$ cat src/rtl/vermitime_multi_pkg.sv
// Shared types and address-map constants for the multi-channel Vermitime timer.
package vermitime_multi_pkg;

  typedef enum logic [2:0] {
    CONTROL         = 3'd0,
    STATUS          = 3'd1,
    REFILL          = 3'd2,
    COUNT           = 3'd3,
    CHANNEL_REG_NUM = 3'd4
  } channel_reg_e;

  // Global registers sit right after the last channel block.
  localparam int PRESCALE_OFFSET = 0;
  localparam int PENDING_OFFSET  = 1;

  typedef struct packed {
    logic irq_enable;
    logic cyclic_mode;
    logic count_enable;
  } control_reg_t;

  typedef struct packed {
    logic event_flag;
  } status_reg_t;

  function automatic int local_address_width(input int channels);
    return $clog2(int'(CHANNEL_REG_NUM) * channels + 2);
  endfunction

endpackage

$ cat src/rtl/vermitime_channel.sv
// One timer channel: control/status/refill/count registers and its irq request.
module vermitime_channel
  import vermitime_multi_pkg::*;
#(
  parameter int COUNT_WIDTH = 32
) (
  input  logic                           i_clk,
  input  logic                           i_reset_n,
  input  logic                           i_tick,
  input  logic                           i_control_we,
  input  logic                           i_status_we,
  input  logic                           i_refill_we,
  input  logic [(COUNT_WIDTH+7)/8-1:0]   i_refill_be,
  input  logic [COUNT_WIDTH-1:0]         i_wdata,
  output logic [31:0]                    o_control,
  output logic [31:0]                    o_status,
  output logic [31:0]                    o_refill,
  output logic [31:0]                    o_count,
  output logic                           o_irq_req
);

  control_reg_t           r_control;
  status_reg_t            r_status;
  logic [COUNT_WIDTH-1:0] r_refill;
  logic [COUNT_WIDTH-1:0] r_count;
  logic [COUNT_WIDTH-1:0] w_refill_new;
  logic                   w_run;
  logic                   w_rollover;

  assign w_run      = i_tick & r_control.count_enable;
  assign w_rollover = w_run & (r_count == '0);

  always_comb begin
    w_refill_new = r_refill;
    for (int i = 0; i < COUNT_WIDTH; i++) begin
      if (i_refill_be[i/8]) w_refill_new[i] = i_wdata[i];
    end
  end

  always_ff @(posedge i_clk or negedge i_reset_n) begin
    if (!i_reset_n) r_refill <= '0;
    else if (i_refill_we) r_refill <= w_refill_new;
  end

  // A refill write reloads the counter and wins over any tick activity.
  always_ff @(posedge i_clk or negedge i_reset_n) begin
    if (!i_reset_n) begin
      r_count <= '0;
    end else if (i_refill_we) begin
      r_count <= w_refill_new;
    end else if (w_run) begin
      if (r_count != '0) r_count <= r_count - 1'b1;
      else if (r_control.cyclic_mode) r_count <= r_refill;
    end
  end

  always_ff @(posedge i_clk or negedge i_reset_n) begin
    if (!i_reset_n) r_control <= '0;
    else if (i_control_we) r_control <= control_reg_t'(i_wdata[2:0]);
    else if (w_rollover && !r_control.cyclic_mode) r_control.count_enable <= 1'b0;
  end

  always_ff @(posedge i_clk or negedge i_reset_n) begin
    if (!i_reset_n) r_status <= '0;
    else if (w_rollover) r_status.event_flag <= 1'b1;
    else if (i_status_we) r_status.event_flag <= i_wdata[0];
  end

  assign o_control = {29'b0, r_control};
  assign o_status  = {31'b0, r_status};
  assign o_refill  = 32'(r_refill);
  assign o_count   = 32'(r_count);
  assign o_irq_req = r_status.event_flag & r_control.irq_enable;

endmodule

$ cat src/rtl/vermitime_multi.sv
// Multi-channel Vermitime timer: shared prescaler, bus decode, readback mux and irq summary.
module vermitime_multi
  import vermitime_multi_pkg::*;
#(
  parameter int CHANNELS       = 4,
  parameter int COUNT_WIDTH    = 32,
  parameter int PRESCALE_WIDTH = 16
) (
  input  logic        clk,
  input  logic        reset_n,
  input  logic        valid,
  output logic        ready,
  input  logic [31:0] address,
  input  logic [3:0]  wstrobe,
  input  logic [31:0] wdata,
  output logic [31:0] rdata,
  output logic        irq
);

  localparam int LAW      = local_address_width(CHANNELS);
  localparam int CH_WORDS = int'(CHANNEL_REG_NUM) * CHANNELS;
  localparam int BYTES    = (COUNT_WIDTH + 7) / 8;
  localparam logic [LAW-1:0] PRESCALE_WORD = LAW'(CH_WORDS + PRESCALE_OFFSET);
  localparam logic [LAW-1:0] PENDING_WORD  = LAW'(CH_WORDS + PENDING_OFFSET);

  logic [LAW-1:0]            w_word;
  logic                      w_write;
  logic                      w_unused_addr;
  logic                      w_tick;
  logic                      w_prescale_we;
  logic [PRESCALE_WIDTH-1:0] w_prescale_new;
  logic [PRESCALE_WIDTH-1:0] r_prescale;
  logic [PRESCALE_WIDTH-1:0] r_divider;
  logic [31:0]               w_ch_rd [CH_WORDS];
  logic [CHANNELS-1:0]       w_pending;

  assign ready         = valid;
  assign w_word        = address[2 +: LAW];
  assign w_write       = valid & (|wstrobe);
  assign w_unused_addr = ^{address[1:0], address[31:2+LAW]};

  assign w_prescale_we = w_write && (w_word == PRESCALE_WORD);
  assign w_tick        = (r_divider == r_prescale);

  always_comb begin
    w_prescale_new = r_prescale;
    for (int i = 0; i < PRESCALE_WIDTH; i++) begin
      if (wstrobe[i/8]) w_prescale_new[i] = wdata[i];
    end
  end

  // Writing PRESCALE restarts the divider so the new period starts cleanly.
  always_ff @(posedge clk or negedge reset_n) begin
    if (!reset_n) begin
      r_prescale <= '0;
      r_divider  <= '0;
    end else if (w_prescale_we) begin
      r_prescale <= w_prescale_new;
      r_divider  <= '0;
    end else if (w_tick) begin
      r_divider  <= '0;
    end else begin
      r_divider  <= r_divider + 1'b1;
    end
  end

  for (genvar c = 0; c < CHANNELS; c++) begin : g_ch
    logic w_sel;
    assign w_sel = w_write && (w_word[LAW-1:2] == (LAW-2)'(c));

    vermitime_channel #(
      .COUNT_WIDTH(COUNT_WIDTH)
    ) u_channel (
      .i_clk       (clk),
      .i_reset_n   (reset_n),
      .i_tick      (w_tick),
      .i_control_we(w_sel && (w_word[1:0] == 2'(CONTROL)) && wstrobe[0]),
      .i_status_we (w_sel && (w_word[1:0] == 2'(STATUS)) && wstrobe[0]),
      .i_refill_we (w_sel && (w_word[1:0] == 2'(REFILL))),
      .i_refill_be (wstrobe[BYTES-1:0]),
      .i_wdata     (wdata[COUNT_WIDTH-1:0]),
      .o_control   (w_ch_rd[4*c + int'(CONTROL)]),
      .o_status    (w_ch_rd[4*c + int'(STATUS)]),
      .o_refill    (w_ch_rd[4*c + int'(REFILL)]),
      .o_count     (w_ch_rd[4*c + int'(COUNT)]),
      .o_irq_req   (w_pending[c])
    );
  end

  always_comb begin
    rdata = '0;
    for (int i = 0; i < CH_WORDS; i++) begin
      if (w_word == LAW'(i)) rdata = w_ch_rd[i];
    end
    if (w_word == PRESCALE_WORD) rdata = 32'(r_prescale);
    if (w_word == PENDING_WORD)  rdata = 32'(w_pending);
  end

  assign irq = |w_pending;

endmodule

$ cat config.mk
export PLATFORM = asap7
export DESIGN_NAME = vermitime_multi
export DESIGN_NICKNAME = d
export VERILOG_FILES = /design/src/rtl/vermitime_multi_pkg.sv /design/src/rtl/vermitime_channel.sv /design/src/rtl/vermitime_multi.sv
export SDC_FILE = /design/constraint.sdc
export NUM_CORES = 1
export LEC_CHECK = 0
export BUFFER_PORTS_ARGS = -buffer_cell BUFx4_ASAP7_75t_R
export CORE_MARGIN = 2
export CORE_UTILIZATION = 30
export CORNER = BC
export CTS_BUF_LIST = BUFx2_ASAP7_75t_R
export DETAILED_ROUTE_END_ITERATION = 16
export PLACE_DENSITY = 0.51
export SYNTH_ARGS = -nofsm -noshare
export SYNTH_HDL_FRONTEND = slang
export SYNTH_HIERARCHICAL = 1
export SYNTH_MINIMUM_KEEP_SIZE = 0
export SYNTH_SLANG_ARGS = --single-unit
$ cat constraint.sdc
# times in ps, capacitances in fF
create_clock -name clk -period 282 [get_ports clk]
set_input_delay 42.3 -clock clk [delete_from_list [all_inputs] [get_ports clk]]
set_output_delay 42.3 -clock clk [all_outputs]
set_load 2 [all_outputs]
==> impl_metrics.toml, run 1 <==
[grt]
grt_pass1_vias = 30300
grt-ovfl-total = 0
grt_pass1_wl_um = 21550
track_usage_pct = 11.03
grt_max_degree = 67

[final_layout]
layout_commonest_cell = "BUFx3"
nFillCells = 6766
layout_common_cells = "BUFx3, AO21x1, INVx1, DFFASRHQNx1, TIEHIx1"
utilization_pct = 36.00
area_delta_synth_final_pct = 18.63
design_area_um2 = 474.0
antenna-diode-count = 0
layout-drive-gt1-share_pct = 36.19
nets = 4175

[drt]
drc = 0
drt-total-wl_um = 15970
drt_iter0_drc = 1209
vias = 37440
first_pass_iters = 5
via_per_inst = 8.352
final_antenna_net_count = 0
wl_per_cell_um = 3.562

[place]
gp_congestion = 0.6557
dp_hpwl_um = 11990
port_buffers = 77
place_area_um2 = 442.7

[worst_setup_path]
crit_family = "compound AO/OA/AOI/OAI gates"
critPathKind = "register to primary output"
slowest_delay_ps = 47
crit_path_start_kind = "register"
critPathBufInv = 2
required_ps = 240
critPathLaunch = "g_ch[1].u_channel/o_count[29]"
path_cells = "INVx2 > AO222x2 > OR4x1 > OA211x2 > OR3x1 > AO21x1 > BUFx4f"
slowest_stage = "DFFASRHQNx1"
timing.rr.start = "r_prescale[6]"
end_kind = "primary output"
crit_arrival_ps = 301
path_max_fanout = 2

[timing]
tightestPinTransition_ps = 217.5
fin_ws_ps = -61.20
fin_crit_ps = 343.2
min_period_over_period_pct = 121.7
setup_viol = 148
finClkSkew_ps = 9.160
clock.fmax_mhz = 2914
final_hold_viol_count = 0
rsz0062_at_grt = "yes"
slew_headroom_pct = 32.04
maxSlewViolCount = 0

[logic_synthesis]
syn_inst = 3279
synth.yosys.seq_area_share_pct = 28.84
ys_seq_elements = 304
synth_area_um2 = 399.6
yosys.area_share.simple_pct = 23.26
synth_comb_area_leader = "compound AO/OA/AOI/OAI gates"
yosys_warnings = 36
synth_compound_area_share_pct = 33.27
synth.avg_cell_area_um2 = 0.1219
synth-adder-area-share_pct = 0
synth-xor-area-share_pct = 1.365
ys_types = 47

[hold_path]
hold_start = "wdata[26]"
holdCritPathClass = "input port to register"

[floorplan]
die_height_um = 40.50
fp.dieW_um = 40.50
initial_utilization_pct = 30.35
die_area_mm2 = 0.001640
core-area_mm2 = 0.001317
fp-row-count = 134
pin_count = 105

[clocking]
clkTransAtPathRegs_ps = 21
cts-htree-levels = 2
clock_latency_ps = 93
numCtsBuffers = 60
clock_path_buffers = 3
cts_root_buf = "BUFx2"
clkSinkCount = 304
cts_tree = "done"

[outcome]
violations = "negative setup slack"
status = "complete, but fails checks"

[power_and_ir_drop]
power.density_mw_per_mm2 = 10980
leakage_nw = 307.3
peakVddDrop_v = 0.003917

[flow_run]
drv_cap = 0
[flip-flops by register name, summed over array words and instances (netlist names)]
name / count
g_ch.u_channel/o_control: 12
r_divider: 16
g_ch.u_channel/o_refill: 128
r_prescale: 16
g_ch.u_channel/o_count: 128
g_ch.u_channel/r_status: 4
[logic make-up after synthesis]
| group | after synthesis |
|---|---|
| AO/OA/AOI/OAI | 1118 |
| XOR/XNOR | 34 |
| buffers and inverters | 842 |
| flip-flops | 304 |
| other | 9 |
| AND/OR/NAND/NOR | 972 |
[worst paths after layout]
path                                                  endpoint  slack, ps  depth (start not counted)
max in group asynchronous        g_ch[1].u_channel/o_count[24]        162                          7
worst min register to register   g_ch[0].u_channel/o_refill[9]         43                          1
worst max-delay path                                 rdata[29]        -61                          7
worst max register to register   g_ch[1].u_channel/o_count[14]        -19                         11
worst min-delay path            g_ch[1].u_channel/o_refill[26]         13                          4
min in group asynchronous         g_ch[0].u_channel/o_count[1]         17                          6
[per-stage QoR]
| stage | setup WS, ps | total power [mW] | instances | setup TNS, ps | hold WS (ps) |
|---|---|---|---|---|---|
| floorplan | -0.2289 | 3.423 | 3814 | -0.2289 | 25.40 |
| CTS | -72.30 | 5.160 | 4430 | -1607 | 0.01949 |
| finish | -61.20 | 5.206 | 4483 | -2071 | 12.68 |
| detailed placement | -35.93 | 3.902 | 4147 | -1411 | 42.03 |
| global placement | -35.41 | 3.897 | 4147 | -1529 | 41.97 |
| global route | -77.53 | 5.373 | 4483 | -3210 | 0.1377 |
[power breakdown]
part           leakage (nW)  internal (mW)  switching [mW]  total, mW
registers              35.4           1.72           0.328       2.05
logic                   267          0.986            1.05       2.03
clock network          4.35          0.412           0.710       1.12
total                   307           3.12            2.09       5.21
[worst reg2reg max path: cells and delay by family, from the launching register on]
family          cells  stage delay [ps]
simple gates        5              107
xor+xnor            1               20
compound gates      2               53
flops               1               45
buf+inv             3               60
[per-layer routing]
metal | track usage [%] | vias up | routed length [um]
M1 | - | 12860 | -
M2 | 25.49 | 21304 | 5669
M3 | 22.34 | 2982 | 7690
M4 | 3.484 | 292 | 2104
M5 | 2.261 | 2 | 502
M6 | 0 | 0 | 3
M7 | 0 | - | 0
[final cells by class]
type | instances | area [um^2] | share of cell area [%]
sequential | 304 | 115.2 | 24.31
tap | 336 | 9.798 | 2.067
timing repair buffer | 710 | 68.83 | 14.52
multi-input combinational | 2126 | 232.7 | 49.10
inverter | 358 | 16.27 | 3.432
clock inverter | 21 | 1.239 | 0.2614
clock buffer | 84 | 6.124 | 1.292
tie | 544 | 23.79 | 5.020
[timing repair]
| action | CTS | global route |
|---|---|---|
| hold buffers | 67 | 15 |
| setup buffers | 103 | 35 |
| hold endpoints to repair | 423 | 20 |
| pin swaps | 143 | 95 |
| endpoints found under the setup margin | 150 | 158 |
| gates cloned | 8 | 5 |
| resized for setup | 118 | 56 |
[synthesized netlist by cell type (all sizes together)]
master / number / area (um^2)
OA221: 4 / 0.9331
NAND2: 220 / 19.48
BUF: 484 / 36.99
NOR3: 1 / 0.1604
AOI22: 28 / 4.082
INV: 358 / 15.66
AND3: 153 / 13.44
OA22: 31 / 4.520
OR4: 33 / 3.397
OAI22: 20 / 2.916
AO22: 38 / 4.986
AND4: 196 / 20.00
AOI211: 28 / 4.899
NAND3: 32 / 5.132
XOR2: 2 / 0.3208
OR5: 13 / 1.516
OR3: 33 / 3.033
AOI21: 76 / 8.865
TIELO: 4 / 0.1750
AND2: 108 / 9.739
OA21: 101 / 10.31
TIEHI: 5 / 0.2187
OA211: 132 / 15.40
OA31: 16 / 3.499
AO221: 76 / 11.31
AND5: 31 / 3.616
XNOR2: 32 / 5.132
AOI221: 4 / 0.8165
OR2: 94 / 8.340
AO21: 347 / 30.36
NOR2: 58 / 5.074
OA222: 2 / 0.3499
DFFASRHQN: 304 / 115.2
AO32: 87 / 10.15
OAI21: 65 / 7.582
AO222: 47 / 8.223
AO31: 16 / 3.732
(Power assumes the default switching activity.)
==> run 2, diff against run 1 <==
--- a/config.mk
+++ b/config.mk
@@ -5,6 +5,7 @@
 export SDC_FILE = /design/constraint.sdc
 export NUM_CORES = 1
 export LEC_CHECK = 0
+export ABC_AREA = 1
 export BUFFER_PORTS_ARGS = -buffer_cell BUFx4_ASAP7_75t_R
 export CORE_MARGIN = 2
 export CORE_UTILIZATION = 30
==> run 2 against run 1 <==
Net effect:
- the run still ends with negative setup slack unresolved
- clock skew rose by 2.9 ps
- count of clock-buffer cells in the layout did not move
- clock power barely moved
- area after synthesis rose by 11%
- routed wire length fell by 8.9%
- critical path type unchanged
- largest power group is now combinational cells
==> impl_metrics.toml, run 2 <==
[outcome]
status = "complete, but fails checks"
violations = "negative setup slack"

[timing]
clock.fmax_mhz = 3166
fin_crit_ps = 315.8
finClkSkew_ps = 12.03
fin_ws_ps = -33.84
slew_headroom_pct = 43.41
final_hold_viol_count = 0
maxSlewViolCount = 0
tightestPinTransition_ps = 181.1
setup_viol = 31
min_period_over_period_pct = 112.0
rsz0062_at_grt = "yes"

[drt]
drt-total-wl_um = 14550
drt_iter0_drc = 738
final_antenna_net_count = 0
via_per_inst = 7.270
drc = 0
wl_per_cell_um = 2.963
vias = 35688
first_pass_iters = 6

[place]
port_buffers = 77
dp_hpwl_um = 10700
gp_congestion = 0.6099
dp_slack_ps = -9.757
place_area_um2 = 474.7

[worst_setup_path]
end_kind = "primary output"
path_max_fanout = 2
slowest_stage = "DFFASRHQNx1"
crit_arrival_ps = 274
worst_path_most_repeated_cell = "NAND3x1"
crit_path_start_kind = "register"
r2r_cells = 13
critPathKind = "register to primary output"
path_cells = "INVx1 > NAND3x1 > NAND2x1 > NOR2x1 > NAND3x1 > AOI21x1 > AOI21x1 > OAI21x1 > NAND3x1 > BUFx4f"
required_ps = 240
slowest_delay_ps = 45

[power_and_ir_drop]
peakVddDrop_v = 0.005218
power.density_mw_per_mm2 = 14980
leakage_nw = 317.2
finalPower_mw = 7.579

[logic_synthesis]
synth_top_cell_by_area = "DFFASRHQNx1"
synth_common_cells = "NAND2x1, INVx1, NOR2x1"
synth.area.top_cells = "DFFASRHQNx1, NAND2x1, NOR2x1"
syn_inst = 3770
ys_types = 46
yosys.cell_count.top_type = "NAND2x1"
synth_area_um2 = 442.4
async_flop_share_pct = 100.0
ys_seq_elements = 304
synth.avg_cell_area_um2 = 0.1174
synth.yosys.seq_area_share_pct = 26.05
yosys_warnings = 36
synthFlopType = "DFFASRHQNx1"
yosysTopAreaCellShare_pct = 26.05

[grt]
grt_max_degree = 45
grt_pass1_wl_um = 20140
track_usage_pct = 9.384
grt-ovfl-total = 0
grt_pass1_vias = 30012

[final_layout]
layout_commonest_cell = "NAND2x1"
area_delta_synth_final_pct = 14.38
nFillCells = 7577
nets = 4581
utilization_pct = 34.67
antenna-diode-count = 0
layout_common_cells = "NAND2x1, NOR2x1, INVx1, BUFx3"
layout-drive-gt1-share_pct = 29.39
design_area_um2 = 506.1

[hold_path]
holdCritPathClass = "input port to register"
hold-path-cell-count = 6

[clocking]
clkTransAtPathRegs_ps = 22
cts_root_buf = "BUFx2"
clock_latency_ps = 91
cts_tree = "done"
clkSinkCount = 304
clock_path_buffers = 3
cts-htree-levels = 2
numCtsBuffers = 58

[floorplan]
fp.dieW_um = 42.40
pin_count = 105
fp-row-count = 141
die_area_mm2 = 0.001798
initial_utilization_pct = 30.31
die_height_um = 42.40
core-area_mm2 = 0.001460

[flow_run]
drv_cap = 0
## run 2: cell count changes after synthesis, moves of 66 or more
cell     delta
AND4x1    -183
AO21x1    -144
AOI21x1   +158
INVx1      +86
NAND2x1   +344
NAND3x1   +131
NOR2x1    +329
OA211x2   -132
OA21x2    +177
OAI21x1   +139
OR2x2      -67
XOR2x2     +66
## run 2: layout make-up
cell class              instances  area [um^2]  share of cell area [%]
flip-flops and latches        304        115.2                   22.77
multi-input cells            2521        270.0                   53.35
repair buffers                587        55.59                   10.99
clock buffers                  84        6.124                   1.210
well taps                     353        10.29                   2.034
clock inverters                22        1.371                  0.2708
inverters                     494        23.68                   4.679
tie cells                     544        23.79                   4.702
## run 2: layer usage
layer,wire [um],share of wire (%),vias up,track usage [%]
M1,-,-,12936,-
M2,5717,39,20743,22.25
M3,7193,49,1829,19.54
M4,1389,9.5,180,2.432
M5,245,1.7,0,1.205
M6,0,0,0,0
M7,0,0,-,0
## run 2: worst paths after layout
check	startpoint	to	slack (ps)
max	g_ch[0].u_channel/o_count[1]	rdata[1]	-34
min	wdata[24]	g_ch[1].u_channel/o_refill[24]	15
max reg2reg	r_divider[10]	g_ch[0].u_channel/o_count[21]	5
min reg2reg	g_ch[3].u_channel/o_control[0]	g_ch[3].u_channel/o_control[0]	42
max in group asynchronous	reset_n	g_ch[3].u_channel/o_count[20]	158
min in group asynchronous	reset_n	g_ch[0].u_channel/o_refill[1]	23
## run 2: power breakdown
group / switching, mW / internal (mW)
logic: 2.58 / 1.86
registers: 0.291 / 1.71
clock network: 0.716 / 0.417
## run 2: cells by family (layout without fill, tap and decap cells)
family | count (synthesis) | in the layout | synth area share (%)
compound gates | 1049 | 1049 | 26.58
xor+xnor | 80 | 80 | 2.900
buf+inv | 936 | 1187 | 12.92
flops | 304 | 304 | 26.05
other cells | 9 | 544 | 0.08898
simple gates | 1392 | 1392 | 31.47
## run 2: critical path, delay by kind of cell (launching register included)
| kind | cells | cell delay [ps] |
|---|---|---|
| compound gates | 3 | 38 |
| simple gates | 5 | 64 |
| flops | 1 | 45 |
| buf+inv | 2 | 34 |
## run 2: what timing repair did
| item | 4_1_cts | 5_1_grt |
|---|---|---|
| hold buffers | 80 | 17 |
| pin swaps | 120 | 90 |
| hold endpoints to repair | 430 | 57 |
| setup endpoints to repair | 73 | 117 |
| setup buffers | 128 | 48 |
| gates resized for setup | 104 | 13 |
## run 2: metrics by stage
stage	setup TNS (ps)	cells	hold slack, ps
final	-494.3	4909	15.25
after detailed placement	-275.5	4537	41.59
after global placement	-237.4	4537	41.51
after floorplan	0	4305	25.40
after global routing	-1155	4909	1.516
after CTS	-847.4	4851	0.1933
==> run 3, diff against run 2 <==
--- a/config.mk
+++ b/config.mk
@@ -13,6 +13,7 @@
 export CTS_BUF_LIST = BUFx2_ASAP7_75t_R
 export DETAILED_ROUTE_END_ITERATION = 16
 export PLACE_DENSITY = 0.51
+export SETUP_SLACK_MARGIN = 10.0
 export SYNTH_ARGS = -nofsm -noshare
 export SYNTH_HDL_FRONTEND = slang
 export SYNTH_HIERARCHICAL = 1
==> run 3 against run 2 <==
Net effect:
- the flow still finishes with violations (negative setup slack)
- sequential share of layout area down 0.56 points
- power up 1.7%
- die area unchanged
- routed wire length up 1.4%
- count of clock-buffer cells in the layout unchanged
- first-iteration DRC count up 0.81%
- clock power about the same
- via count up 1.2%
- critical path type unchanged
- critical endpoint unchanged
- largest cell class unchanged
==> impl_metrics.toml, run 3 (same netlist as run 2, synthesis figures left out) <==
[outcome]
status = "complete, but fails checks"
violations = "negative setup slack"

[timing]
final_hold_viol_count = 0
setup_tns_ps = -542.4
tightestPinTransition_ps = 182.6
holdWs_ps = 14.92
fin_ws_ps = -35.84
finClkSkew_ps = 11.90
setup_viol = 32
min_period_over_period_pct = 112.7
slew_headroom_pct = 42.94
fin_crit_ps = 317.8
rsz0062_at_grt = "yes"
clock.fmax_mhz = 3146
maxSlewViolCount = 0

[power_and_ir_drop]
power.density_mw_per_mm2 = 14850
swShare_pct = 47.23
leakage_nw = 337.6
p_int_mw = 4.066
comb_power_share_pct = 59.4
clockPowerShare_pct = 14.7
pwr-share-seq_pct = 25.9
p_switching_mw = 3.639
peakVddDrop_v = 0.005110

[final_layout]
layout-drive-gt1-share_pct = 32.03
nets = 4642
seqCellArea_um2 = 115.2
antenna-diode-count = 0
nFillCells = 7597
area_delta_synth_final_pct = 17.28
layout_common_cells = "NAND2x1, BUFx3, INVx1, NOR2x1"
utilization_pct = 35.55
multiInputGateArea_um2 = 274.2
layout_commonest_cell = "NAND2x1"

[grt]
grt_pass1_wl_um = 20210
grt_pass1_vias = 30085
grt-ovfl-total = 0
grt_max_degree = 45
track_usage_pct = 9.415

[place]
port_buffers = 77
dp_hpwl_um = 10700
dp_slack_ps = -9.757
gp_congestion = 0.6099

[clocking]
cts_root_buf = "BUFx2"
cts_tree = "done"
clkTransAtPathRegs_ps = 22
clock_latency_ps = 91
clkSinkCount = 304
cts-htree-levels = 2
numCtsBuffers = 58
clock_path_buffers = 3

[drt]
drt_iter0_drc = 744
vias = 36129
wl_per_cell_um = 2.966
via_per_inst = 7.269
highest_layer = "M5"
drc = 0
drt-total-wl_um = 14740
m4_length_um = 1386
first_pass_iters = 4
final_antenna_net_count = 0
m3_length_um = 7293
wl_m2_um = 5797

[hold_path]
holdCritPathClass = "input port to register"
hold_start = "wdata[24]"

[floorplan]
fp-row-count = 141
die_area_mm2 = 0.001798
initial_utilization_pct = 30.31
fp.dieW_um = 42.40
core-area_mm2 = 0.001460
pin_count = 105
die_height_um = 42.40

[worst_setup_path]
path_max_fanout = 2
slowest_delay_ps = 45
endpoint = "rdata[1]"
r2r_cells = 12
crit_path_start_kind = "register"
slowest_stage = "DFFASRHQNx1"
reg2reg_slack_ps = 3
regToRegEndpoint = "g_ch[0].u_channel/o_count[1]"
critPathKind = "register to primary output"
path_cells = "INVx1 > NAND3x1 > NAND2x1 > NOR2x1 > NAND3x1 > AOI21x1 > AOI21x1 > OAI21x1 > NAND3x1 > BUFx4f"
end_kind = "primary output"
crit_arrival_ps = 276
required_ps = 240
critPathLaunch = "g_ch[0].u_channel/o_count[1]"
worst_path_most_repeated_cell = "NAND3x1"
timing.rr.start = "r_divider[10]"

[flow_run]
drv_cap = 0
==> run 3: cell count changes in the layout (fill, tap and decap cells not counted) <==
cell and change:
BUFx4f +2, BUFx10 +1, BUFx6f +8, INVx2 +3, NOR2x1 -36, NAND2x1 -36
NOR2x2 +36, BUFx3 +36, NAND2x2 +36, INVx4 +1, INVx3 +3, BUFx12f +14
INVx1 -7
==> run 3: stage by stage <==
step	std cells	power (mW)	cell area [um^2]
after floorplan	4305	5.448	465.8
after global placement	4537	6.059	474.7
after detailed placement	4537	6.068	474.7
after CTS	4863	7.485	503.6
after global routing	4970	7.975	518.9
final	4970	7.706	518.9
==> run 3: cell type report <==
class / instances / share of cell area (%)
tie cells: 544 / 4.586
repair buffers: 648 / 12.34
flip-flops and latches: 304 / 22.21
clock inverters: 22 / 0.2641
multi-input cells: 2521 / 52.84
clock buffers: 84 / 1.180
inverters: 494 / 4.597
well taps: 353 / 1.984
==> run 3: how the worst min path moves through the flow <==
stage | endpoint | slack, ps | depth (start not counted)
3_5_place_dp | g_ch[3].u_channel/o_control[0] | 42 | 1
4_1_cts | g_ch[3].u_channel/o_refill[10] | 0.2 | 4
5_1_grt | g_ch[3].u_channel/o_refill[24] | 1 | 5
3_3_place_gp | g_ch[0].u_channel/o_control[0] | 42 | 1
6_report | g_ch[1].u_channel/o_refill[24] | 15 | 6
2_1_floorplan | g_ch[0].u_channel/o_control[0] | 25 | 0
==> run 3: critical path: cells and delay by family, from the launching register on <==
kind / cells / cell delay [ps]
AND/OR/NAND/NOR: 5 / 64
AO/OA/AOI/OAI: 3 / 38
flip-flops: 1 / 45
buffers and inverters: 2 / 35
==> run 3: repair_timing <==
item,CTS,global route
endpoints found under the hold margin,430,57
gates cloned,3,14
setup buffers,137,77
endpoints found under the setup margin,141,133
pin swaps,130,125
hold buffers,80,17
gates resized for setup,139,129
==> run 3: power by group through the flow <==
stage	clock network, mW	logic (mW)	registers, mW
final	1.14	4.57	2.00
after global routing	1.22	4.75	2.01
after CTS	1.14	4.33	2.01
after detailed placement	0	3.97	2.10
after global placement	0	3.96	2.10
after floorplan	0	3.37	2.08
==> run 3: layer usage <==
metal / GRT usage [%] / vias up
M1: - / 13058
M3: 19.63 / 1938
M5: 1.205 / 0
M2: 22.30 / 20954
M4: 2.432 / 179
M7: 0 / -
M6: 0 / 0
